## src/rtl/hdmi_audio_pacer.sv

```systemverilog
// hdmi_audio_pacer: fractional-rate audio sample scheduler with a prefill FIFO; optional mute input under HDMI_AUDIO_PACER_MUTE_EN
module hdmi_audio_pacer #(
    parameter int CLK_HZ     = 25200000,
    parameter int SAMPLE_HZ  = 48000,
    parameter int BIT_WIDTH  = 16,
    parameter int FIFO_DEPTH = 8,
    parameter int PREFILL    = 4
) (
    input  logic                         clk_pixel,
    input  logic                         reset,
`ifdef HDMI_AUDIO_PACER_MUTE_EN
    input  logic                         mute,
`endif
    input  logic                         in_valid,
    output logic                         in_ready,
    input  logic [BIT_WIDTH-1:0]         in_left,
    input  logic [BIT_WIDTH-1:0]         in_right,
    output logic                         clk_audio,
    output logic [BIT_WIDTH-1:0]         audio_left,
    output logic [BIT_WIDTH-1:0]         audio_right,
    output logic [$clog2(FIFO_DEPTH):0]  fifo_level,
    output logic [7:0]                   underrun_count,
    output logic                         playing
);
    localparam int AW = $clog2(CLK_HZ) + 1;
    localparam int PW = $clog2(FIFO_DEPTH);
    localparam int LW = PW + 1;
    localparam logic [AW-1:0] CLK_W     = AW'(CLK_HZ);
    localparam logic [AW-1:0] HALF_W    = AW'(CLK_HZ / 2);
    localparam logic [AW-1:0] STEP_W    = AW'(SAMPLE_HZ);
    localparam logic [LW-1:0] DEPTH_W   = LW'(FIFO_DEPTH);
    localparam logic [LW-1:0] PREFILL_W = LW'(PREFILL);

    typedef enum logic {PRIME, RUN} state_t;

    state_t                     state, state_n;
    logic [AW-1:0]              acc, sum;
    logic                       full_ev, mid_ev;
    logic                       push, pop, underrun, full, empty, mute_i;
    logic [PW-1:0]              wr_ptr, rd_ptr;
    logic [2*BIT_WIDTH-1:0]     mem [FIFO_DEPTH];

`ifdef HDMI_AUDIO_PACER_MUTE_EN
    assign mute_i = mute;
`else
    assign mute_i = 1'b0;
`endif

    // FULL and MID are the two threshold crossings of the phase accumulator
    always_comb begin
        sum     = acc + STEP_W;
        full_ev = sum >= CLK_W;
        mid_ev  = acc < HALF_W && sum >= HALF_W && !full_ev;
        full    = fifo_level == DEPTH_W;
        empty   = fifo_level == '0;
        in_ready = !full;
        push    = in_valid && !full;
    end

    always_ff @(posedge clk_pixel or posedge reset) begin
        if (reset) begin
            acc       <= '0;
            clk_audio <= 1'b0;
        end else begin
            acc       <= full_ev ? sum - CLK_W : sum;
            clk_audio <= full_ev ? 1'b1 : (mid_ev ? 1'b0 : clk_audio);
        end
    end

    always_ff @(posedge clk_pixel or posedge reset) begin
        if (reset) begin
            state   <= PRIME;
            playing <= 1'b0;
        end else begin
            state   <= state_n;
            playing <= state_n == RUN;
        end
    end

    always_comb begin
        state_n = (state == PRIME) ? ((fifo_level >= PREFILL_W) ? RUN : PRIME)
                                   : (underrun ? PRIME : RUN);
    end

    always_comb begin
        pop      = state == RUN && mid_ev && !empty;
        underrun = state == RUN && mid_ev && empty;
    end

    always_ff @(posedge clk_pixel) begin
        if (push)
            mem[wr_ptr] <= {in_left, in_right};
    end

    always_ff @(posedge clk_pixel or posedge reset) begin
        if (reset) begin
            wr_ptr         <= '0;
            rd_ptr         <= '0;
            fifo_level     <= '0;
            audio_left     <= '0;
            audio_right    <= '0;
            underrun_count <= '0;
        end else begin
            wr_ptr     <= wr_ptr + PW'(push);
            rd_ptr     <= rd_ptr + PW'(pop);
            fifo_level <= fifo_level + LW'(push) - LW'(pop);
            if (pop)
                {audio_left, audio_right} <= mute_i ? '0 : mem[rd_ptr];
            if (underrun && underrun_count != 8'hFF)
                underrun_count <= underrun_count + 8'd1;
        end
    end
endmodule

```

## config.mk

```make
export PLATFORM = ihp-sg13g2
export DESIGN_NAME = hdmi_audio_pacer
export DESIGN_NICKNAME = d
export VERILOG_FILES = /design/src/rtl/hdmi_audio_pacer.sv
export SDC_FILE = /design/constraint.sdc
export NUM_CORES = 1
export LEC_CHECK = 0
export BUFFER_PORTS_ARGS = -buffer_cell sg13g2_buf_2
export CAP_MARGIN = 20
export CORE_MARGIN = 35
export CORE_UTILIZATION = 30
export CTS_CLUSTER_SIZE = 8
export DETAILED_ROUTE_END_ITERATION = 8
export PLACE_DENSITY = 0.44
export SLEW_MARGIN = 15
export SYNTH_ARGS = -nofsm -noshare
export SYNTH_HDL_FRONTEND = slang
export SYNTH_SLANG_ARGS = --single-unit
```

## constraint.sdc

```tcl
create_clock -name clk_pixel -period 3 [get_ports clk_pixel]
set_input_delay 0.15 -clock clk_pixel [delete_from_list [all_inputs] [get_ports clk_pixel]]
set_output_delay 0.15 -clock clk_pixel [all_outputs]
set_load 0.05 [all_outputs]
```

==> impl_metrics.env, run 1 <==
export IMPL_h_tree_depth=3
export IMPL_finalSetupViolCount=0
export IMPL_fmax_ghz=0.489
export IMPL_dieArea_sq_um=139000
export IMPL_routabilityCongestion=0.491
export IMPL_final_cells=1451
export IMPL_fanout_violations=0
export IMPL_start_kind="flop"
export IMPL_tightestPinTransition_ns=0.689
export IMPL_synth_largest_area_cell="dfrbpq_1"
export IMPL_ios=82
export IMPL_cts_setup_buffers=0
export IMPL_cp_cell_sequence="or2_1 > nand3b_1 > nand2_2 > nor2_1 > nand3_1 > buf_1 > mux2_1"
export IMPL_finalCritPeriodShare_pct=68.1
export IMPL_hold_class="in -> reg"
export IMPL_synth_area_sq_um=27600
export IMPL_rsz0062_at_grt="no"
export IMPL_syn_area_per_cell_sq_um=25.5
export IMPL_slowest_stage="nand3_1"
export IMPL_drive_gt1_share_pct=11.3
export IMPL_area_delta_synth_final_pct=16.5
export IMPL_dpl_hpwl_microns=37500
export IMPL_synth_flop_cell="dfrbpq_1"
export IMPL_end_kind="flop"
export IMPL_routed_wl_microns=51700
export IMPL_wl_metal3_microns=25300
export IMPL_grt_usage_pct=4.85
export IMPL_grt_pass1_vias=9765
export IMPL_slowest_delay_ns=0.58
export IMPL_clock_sinks=327
export IMPL_synth_area_top_cells="dfrbpq_1, mux2_1, mux4_1"
export IMPL_slew_viol_final=0
export IMPL_clk_latency_ns=0.28
export IMPL_die_x_microns=373
export IMPL_ys_seq_elements=327
export IMPL_min_period_ns=2.04
export IMPL_critical_path_class="reg -> reg"
export IMPL_placed_cells=1393
export IMPL_fin_skew_ns=0.00824
export IMPL_drtIter0Drc=214
export IMPL_path_clk_slew_ns=0.02
export IMPL_detail_route_antenna_nets=0
export IMPL_well_tap_count=0
export IMPL_cts_hold_buf=0
export IMPL_drt_pass1_iter_count=4
export IMPL_drcViolationCount=0
export IMPL_grt_pass1_wl_microns=76300
export IMPL_max_clock_path_buffers=3
export IMPL_wl_per_cell_microns=35.6
export IMPL_status="complete, no violations"
export IMPL_vias=8614
export IMPL_nets=1480
export IMPL_route_metal4_wl_microns=155
export IMPL_slew_headroom_pct=72.5
export IMPL_powerDensity_nw_per_um2=477
export IMPL_total_power_mw=15.3
export IMPL_coreArea_sq_um=90400
export IMPL_p_leak_nw=3870
export IMPL_post_cts_resized=0
export IMPL_portBuffers=81
export IMPL_fp_row_count=79
export IMPL_start_util_pct=30.5
export IMPL_root_buffer="buf_16"
export IMPL_ys_seq_area_share_pct=58.1
export IMPL_cts_tree="built"
export IMPL_nFillCells=5522
export IMPL_grt_max_degree=9
export IMPL_ys_warn_count=1
export IMPL_drt_metal2_wl_microns=26300
export IMPL_cp_data_required_time_ns=3.16
export IMPL_peakVddDrop_uv=5290
export IMPL_cap_violations=0
export IMPL_die_height_microns=373
export IMPL_critPathArrivalTime_ns=2.20
export IMPL_syn_inst=1080
export IMPL_viasPerCell=5.94
export IMPL_crit_fanout=8
export IMPL_antenna_found_initial=0
export IMPL_cts_buffers=50
export IMPL_antennaDiodeCount=0
export IMPL_grt_overflow=0
export IMPL_fin_tns_setup_ns=0
export IMPL_ys_types=37
export IMPL_finalHoldViolCount=0
export IMPL_yosys_area_top_type_share_pct=58.1
## placed cells by master, fill, tap and decap left out, types with 43 or more instances in the layout
cell and count:
mux4_1 64, a21oi_1 43, nand2_1 45, buf_1 76
buf_2 93, buf_16 57, mux2_1 260, dfrbpq_1 327
tiehi 256, o21ai_1 44
## metrics by stage
step | hold slack (ns) | setup WS [ns] | cell area [sq um] | util, %
finish | 0.118 | 0.957 | 32100 | 35.5
global route | 0.0599 | 0.777 | 32100 | 35.5
CTS | 0.0568 | 0.915 | 32100 | 35.5
detailed placement | 0.277 | 0.939 | 29500 | 32.6
global placement | 0.273 | 0.974 | 29500 | 32.6
floorplan | 0.267 | 1.17 | 29400 | -
## power breakdown
group          internal (mW)  switching, mW
clock                   2.76           1.38
combinational           1.53          0.777
sequential              8.30          0.590
## layout make-up
cell class / count / area (sq um) / area share [%]
sequential: 327 / 16000 / 49.9
clock inverter: 1 / 5.44 / 0.0169
timing repair buffer: 171 / 1420 / 4.44
inverter: 17 / 92.5 / 0.288
clock buffer: 57 / 2590 / 8.05
multi-input combinational: 622 / 10100 / 31.5
tie: 256 / 1860 / 5.79
## cell usage after synthesis (4+ instances only)
cell and instances:
dfrbpq_1 327, mux2_1 260, mux4_1 64, buf_1 55, nand2_1 45, o21ai_1 44
a21oi_1 43, and2_1 38, buf_4 21, buf_2 20, xnor2_1 20, nor2_1 18
inv_1 17, buf_8 16, nand3_1 9, xor2_1 9, a21o_1 8, nand4_1 8
nor4_1 6, or2_1 6, and3_1 5, nor3_2 5, nand2b_1 4, nor2b_1 4
nor3_1 4
## per-layer routing
layer,GRT usage (%),part of all wire (%)
Metal2,10.8,51
Metal3,8.76,49
Metal4,0,0.30
Metal5,0,0
## sequential cells by signal, summed over array words and instances, names as in the netlist
| signal | cells |
|---|---|
| mem | 256 |
| rd_ptr | 3 |
| wr_ptr | 3 |
| underrun_count | 8 |
| audio_right | 16 |
| acc | 19 |
| fifo_level | 4 |
| state | 1 |
| clk_audio | 1 |
| audio_left | 16 |
## worst paths after layout
check / start / end / slack [ns] / cells after the start
max in group asynchronous: reset / audio_right[5] / 2.03 / 5
min in group asynchronous: reset / audio_left[12] / 0.29 / 2
min: in_left[12] / mem[3][28] / 0.12 / 2
max reg2reg: fifo_level[0] / mem[6][17] / 0.96 / 7
min reg2reg: audio_left[14] / audio_left[14] / 0.28 / 2
max: fifo_level[0] / mem[6][17] / 0.96 / 7
## worst max-delay path, delay by kind of cell, from the launching register on
kind,cells,cell delay [ns]
and+or+nand+nor,5,1.13
buffers and inverters,1,0.35
DFF,1,0.25
muxes,1,0.19
## cells by family (layout without fill, tap and decap cells)
family,count (synthesis),after routing,share of synthesized area (%)
AO/OA/AOI/OAI,102,102,3.57
XOR/XNOR,29,29,1.53
buffers and inverters,130,246,5.08
flip-flops,327,327,58.1
multiplexers,324,324,26.0
other,1,256,0.0263
AND/OR/NAND/NOR,167,167,5.69
No activity file was read; power rests on OpenSTA's default activity.
==> inputs of run 2 (changes only) <==
==> constraint.sdc (replaced) <==
create_clock -name clk_pixel -period 2.05 [get_ports clk_pixel]
set_input_delay 0.1025 -clock clk_pixel [delete_from_list [all_inputs] [get_ports clk_pixel]]
set_output_delay 0.1025 -clock clk_pixel [all_outputs]
set_load 0.05 [all_outputs]
==> impl_metrics.env, run 2 (synthesis results as in run 1) <==
export IMPL_critical_path_class="reg -> reg"
export IMPL_regMostFlops="mem"
export IMPL_max_clock_path_buffers=3
export IMPL_mostFrequentLayoutCell="dfrbpq_1"
export IMPL_start_util_pct=30.5
export IMPL_end_kind="flop"
export IMPL_grt_usage_pct=4.84
export IMPL_r2r_start="fifo_level[1]"
export IMPL_routed_wl_microns=51600
export IMPL_stdcell_area_sq_um=32300
export IMPL_ios=82
export IMPL_fin_tns_setup_ns=0
export IMPL_timing_rr_end="mem[7][21]"
export IMPL_crit_path_end="mem[7][21]"
export IMPL_status="complete, no violations"
export IMPL_drtIter0Drc=236
export IMPL_postPlaceCellArea_sq_um=29700
export IMPL_drive_gt1_share_pct=12.5
export IMPL_cp_data_required_time_ns=2.21
export IMPL_root_buffer="buf_16"
export IMPL_final_cells=1461
export IMPL_top_regs="mem (256), acc (19)"
export IMPL_die_x_microns=373
export IMPL_vias=8624
export IMPL_wl_per_cell_microns=35.3
export IMPL_nets=1490
export IMPL_total_power_mw=22.5
export IMPL_critPathLaunch="fifo_level[1]"
export IMPL_routabilityCongestion=0.493
export IMPL_cts_tree="built"
export IMPL_fin_util_pct=35.7
export IMPL_start_kind="flop"
export IMPL_setup_slack_ns=0.337
export IMPL_finalHoldViolCount=0
export IMPL_grt_overflow=0
export IMPL_worstRegToRegCells=7
export IMPL_finalCritPeriodShare_pct=83.6
export IMPL_coreArea_sq_um=90400
export IMPL_most_common_layout_cells="dfrbpq_1, mux2_1, tiehi"
export IMPL_powerDensity_nw_per_um2=696
export IMPL_cts_setup_buffers=0
export IMPL_detail_route_antenna_nets=0
export IMPL_crit_fanout=8
export IMPL_peakVddDrop_uv=5910
export IMPL_hold_class="in -> reg"
export IMPL_antenna_found_initial=0
export IMPL_dpl_hpwl_microns=38100
export IMPL_grt_pass1_vias=9844
export IMPL_dieArea_sq_um=139000
export IMPL_antennaDiodeCount=0
export IMPL_placed_cells=1403
export IMPL_post_cts_resized=0
export IMPL_well_tap_count=0
export IMPL_area_delta_synth_final_pct=17.2
export IMPL_rsz0062_at_grt="no"
export IMPL_die_height_microns=373
export IMPL_fanout_violations=0
export IMPL_r2r_slack_ns=0.34
export IMPL_drt_pass1_iter_count=4
export IMPL_finalSetupViolCount=0
export IMPL_clock_sinks=327
export IMPL_h_tree_depth=3
export IMPL_critPathArrivalTime_ns=1.87
export IMPL_grt_pass1_wl_microns=76500
export IMPL_min_period_ns=1.71
export IMPL_fin_skew_ns=0.00420
export IMPL_tightestPinTransition_ns=0.472
export IMPL_path_clk_slew_ns=0.02
export IMPL_slew_viol_final=0
export IMPL_slew_headroom_pct=81.2
export IMPL_portBuffers=81
export IMPL_cap_violations=0
export IMPL_clk_latency_ns=0.28
export IMPL_cts_hold_buf=0
export IMPL_grt_max_degree=9
export IMPL_holdWs_ns=0.0828
export IMPL_dp_slack_ns=0.291
export IMPL_fmax_ghz=0.584
export IMPL_viasPerCell=5.90
export IMPL_nFillCells=5503
export IMPL_p_leak_nw=3860
export IMPL_cts_buffers=50
export IMPL_drcViolationCount=0
export IMPL_largest_reg_flops=256
export IMPL_fp_row_count=79
-- run 2: cell count changes in the layout (fill, tap and decap cells not counted), sizes merged --
cell  before  now
buf      228  238
-- run 2: power breakdown --
part	switching, mW	total (mW)	internal (mW)
Sequential	0.878	13.0	12.1
Combinational	1.14	3.39	2.25
Clock	2.01	6.05	4.04
-- run 2: routing by layer --
| metal | vias to the layer above | routed length (microns) | track usage [%] |
|---|---|---|---|
| Metal1 | 4693 | - | - |
| Metal2 | 3916 | 25500 | 10.6 |
| Metal3 | 15 | 26000 | 8.89 |
| Metal4 | 0 | 51 | 0 |
| Metal5 | - | 0 | 0 |
-- run 2: how the worst min path moves through the flow --
stage	from	to	slack, ns	cells past startpoint
global placement	audio_left[7]	audio_left[7]	0.27	2
floorplan	acc[17]	acc[17]	0.27	1
finish	in_left[5]	mem[6][21]	0.08	2
global route	in_right[8]	mem[3][8]	0.04	2
detailed placement	audio_right[5]	audio_right[5]	0.28	2
CTS	in_right[8]	mem[5][8]	0.03	2
-- run 2: final cells by class --
| cell class | instances | area, sq um | area share [%] |
|---|---|---|---|
| flip-flops and latches | 327 | 16000 | 49.6 |
| multi-input cells | 622 | 10100 | 31.4 |
| clock buffers | 57 | 2590 | 8.01 |
| tie cells | 256 | 1860 | 5.75 |
| repair buffers | 181 | 1600 | 4.95 |
| inverters | 17 | 92.5 | 0.287 |
| clock inverters | 1 | 5.44 | 0.0169 |
-- run 2: worst max-delay path, cell delays in order (launching register included) --
cell      delay [ns]
dfrbpq_1        0.22
or2_1           0.17
nand3b_1        0.18
and3_1          0.20
nand3_1         0.10
buf_2           0.17
buf_1           0.33
mux2_1          0.23
==> inputs of run 3 (changes only) <==
--- a/config.mk
+++ b/config.mk
@@ -11,7 +11,7 @@
 export CORE_UTILIZATION = 30
 export CTS_CLUSTER_SIZE = 8
 export DETAILED_ROUTE_END_ITERATION = 8
-export PLACE_DENSITY = 0.44
+export PLACE_DENSITY = 0.46
 export SLEW_MARGIN = 15
 export SYNTH_ARGS = -nofsm -noshare
 export SYNTH_HDL_FRONTEND = slang
==> constraint.sdc (replaced) <==
create_clock -name clk_pixel -period 1.5 [get_ports clk_pixel]
set_input_delay 0.075 -clock clk_pixel [delete_from_list [all_inputs] [get_ports clk_pixel]]
set_output_delay 0.075 -clock clk_pixel [all_outputs]
set_load 0.05 [all_outputs]
==> impl_metrics.env, run 3 (synthesis results as in run 1) <==
export IMPL_status="complete, no violations"
export IMPL_route_metal4_wl_microns=161
export IMPL_finalHoldViolCount=0
export IMPL_min_path_cells=2
export IMPL_cp_buffers_inverters=2
export IMPL_fin_skew_ns=0.00592
export IMPL_finalCritPeriodShare_pct=91.8
export IMPL_fp_row_count=79
export IMPL_coreArea_sq_um=90400
export IMPL_top_regs="mem (256), acc (19)"
export IMPL_die_height_microns=373
export IMPL_powerDensity_nw_per_um2=932
export IMPL_start_kind="flop"
export IMPL_vias=8726
export IMPL_total_power_mw=30.9
export IMPL_ios=82
export IMPL_final_cells=1496
export IMPL_r2r_start="acc[18]"
export IMPL_regMostFlops="mem"
export IMPL_routed_wl_microns=51300
export IMPL_peakVddDrop_uv=5440
export IMPL_p_leak_nw=3820
export IMPL_die_x_microns=373
export IMPL_grt_pass1_vias=9896
export IMPL_root_buffer="buf_16"
export IMPL_power_switching_mw=5.48
export IMPL_wl_per_cell_microns=34.3
export IMPL_max_clock_path_buffers=3
export IMPL_p_sw_share_pct=17.8
export IMPL_antennaDiodeCount=0
export IMPL_grt_usage_pct=4.81
export IMPL_slew_viol_final=0
export IMPL_critPathArrivalTime_ns=1.54
export IMPL_grt_pass1_wl_microns=76400
export IMPL_h_tree_depth=3
export IMPL_clock_sinks=327
export IMPL_cts_tree="built"
export IMPL_power_frac_seq_pct=57.6
export IMPL_power_frac_comb_pct=15.6
export IMPL_critical_path_class="reg -> reg"
export IMPL_routabilityCongestion=0.495
export IMPL_fin_util_pct=36.6
export IMPL_nets=1525
export IMPL_worstRegToRegCells=8
export IMPL_cts_buffers=50
export IMPL_wl_metal3_microns=24700
export IMPL_finalSetupViolCount=0
export IMPL_dpl_hpwl_microns=37500
export IMPL_fmax_ghz=0.726
export IMPL_min_period_ns=1.38
export IMPL_portBuffers=81
export IMPL_largest_reg_flops=256
export IMPL_path_clk_slew_ns=0.03
export IMPL_tightestPinTransition_ns=0.372
export IMPL_antenna_found_initial=0
export IMPL_crit_fanout=5
export IMPL_start_util_pct=30.5
export IMPL_critPathLaunch="acc[18]"
export IMPL_grt_max_degree=9
export IMPL_nFillCells=5482
export IMPL_slew_headroom_pct=85.2
export IMPL_mostFrequentLayoutCell="dfrbpq_1"
export IMPL_placed_cells=1424
export IMPL_cap_violations=0
export IMPL_cp_cell_sequence="nand4_1 > buf_2 > buf_2 > or2_1 > nor3_2 > a21o_1 > mux2_1 > xor2_1"
export IMPL_slowest_delay_ns=0.19
export IMPL_drt_pass1_iter_count=4
export IMPL_path_depth=8
export IMPL_hold_class="in -> reg"
export IMPL_holdWs_ns=0.0523
export IMPL_path_delay_family="simple AND/OR/NAND/NOR gates"
export IMPL_fin_tns_setup_ns=0
export IMPL_pwr_share_clk_pct=26.7
export IMPL_viasPerCell=5.83
export IMPL_fanout_violations=0
export IMPL_well_tap_count=0
export IMPL_drive_gt1_share_pct=15.5
export IMPL_dieArea_sq_um=139000
export IMPL_grt_overflow=0
export IMPL_area_delta_synth_final_pct=20.2
export IMPL_cp_common_cell="buf_2"
export IMPL_slowest_stage="dfrbpq_2"
export IMPL_cp_data_required_time_ns=1.66
export IMPL_detail_route_antenna_nets=0
export IMPL_clk_latency_ns=0.28
export IMPL_most_common_layout_cells="dfrbpq_1, mux2_1, tiehi"
export IMPL_min_delay_start="in_left[7]"
export IMPL_end_kind="flop"
export IMPL_p_int_mw=25.4
export IMPL_drtIter0Drc=343
export IMPL_drcViolationCount=0
export IMPL_drt_metal2_wl_microns=26400
## run 3: cell types whose count changed in the layout (fill, tap and decap cells not counted), sizes merged
cell         before  now
buf             238  267
dlygate4sd3       0    6
## run 3: layer usage
metal / share of wire (%) / GRT usage (%) / vias up
Metal5: 0 / 0 / -
Metal4: 0.31 / 0 / 0
Metal3: 48 / 8.55 / 24
Metal2: 51 / 10.9 / 3950
Metal1: - / - / 4752
## run 3: power by group through the flow
| stage | combinational, mW | sequential [mW] | clock [mW] |
|---|---|---|---|
| 2_1_floorplan | 4.17 | 17.5 | 0 |
| 3_3_place_gp | 4.82 | 17.9 | 0 |
| 3_5_place_dp | 4.86 | 17.9 | 0 |
| 4_1_cts | 4.92 | 17.8 | 8.40 |
| 5_1_grt | 5.29 | 18.1 | 8.71 |
| 6_report | 4.83 | 17.8 | 8.25 |
## run 3: repair_timing
action | 4_1_cts | 5_1_grt
hold buffers | 6 | 0
setup endpoints to repair | 0 | 44
resized for setup | 0 | 12
setup buffers | 0 | 8
endpoints found under the hold margin | 26 | 0
## run 3: final cells by class
type | count | area, sq um | share of cell area, %
sequential | 327 | 16000 | 48.4
multi-input combinational | 622 | 10200 | 30.7
clock buffer | 57 | 2590 | 7.81
timing repair buffer | 216 | 2390 | 7.22
tie | 256 | 1860 | 5.61
inverter | 17 | 94.3 | 0.285
clock inverter | 1 | 5.44 | 0.0164
## run 3: through the flow
step	cell area, sq um	setup WS [ns]
2_1_floorplan	29700	-0.211
3_3_place_gp	30300	0.0423
3_5_place_dp	30300	0.0178
4_1_cts	33000	0.00726
5_1_grt	33100	-0.0105
6_report	33100	0.123
## run 3: path summary, 6_finish.rpt
path | endpoint | slack, ns
worst max-delay path | acc[11] | 0.12
worst min-delay path | mem[0][23] | 0.05
worst max register to register | acc[11] | 0.12
worst min register to register | audio_left[4] | 0.28
max in group asynchronous | underrun_count[3] | 0.92
min in group asynchronous | acc[9] | 0.12
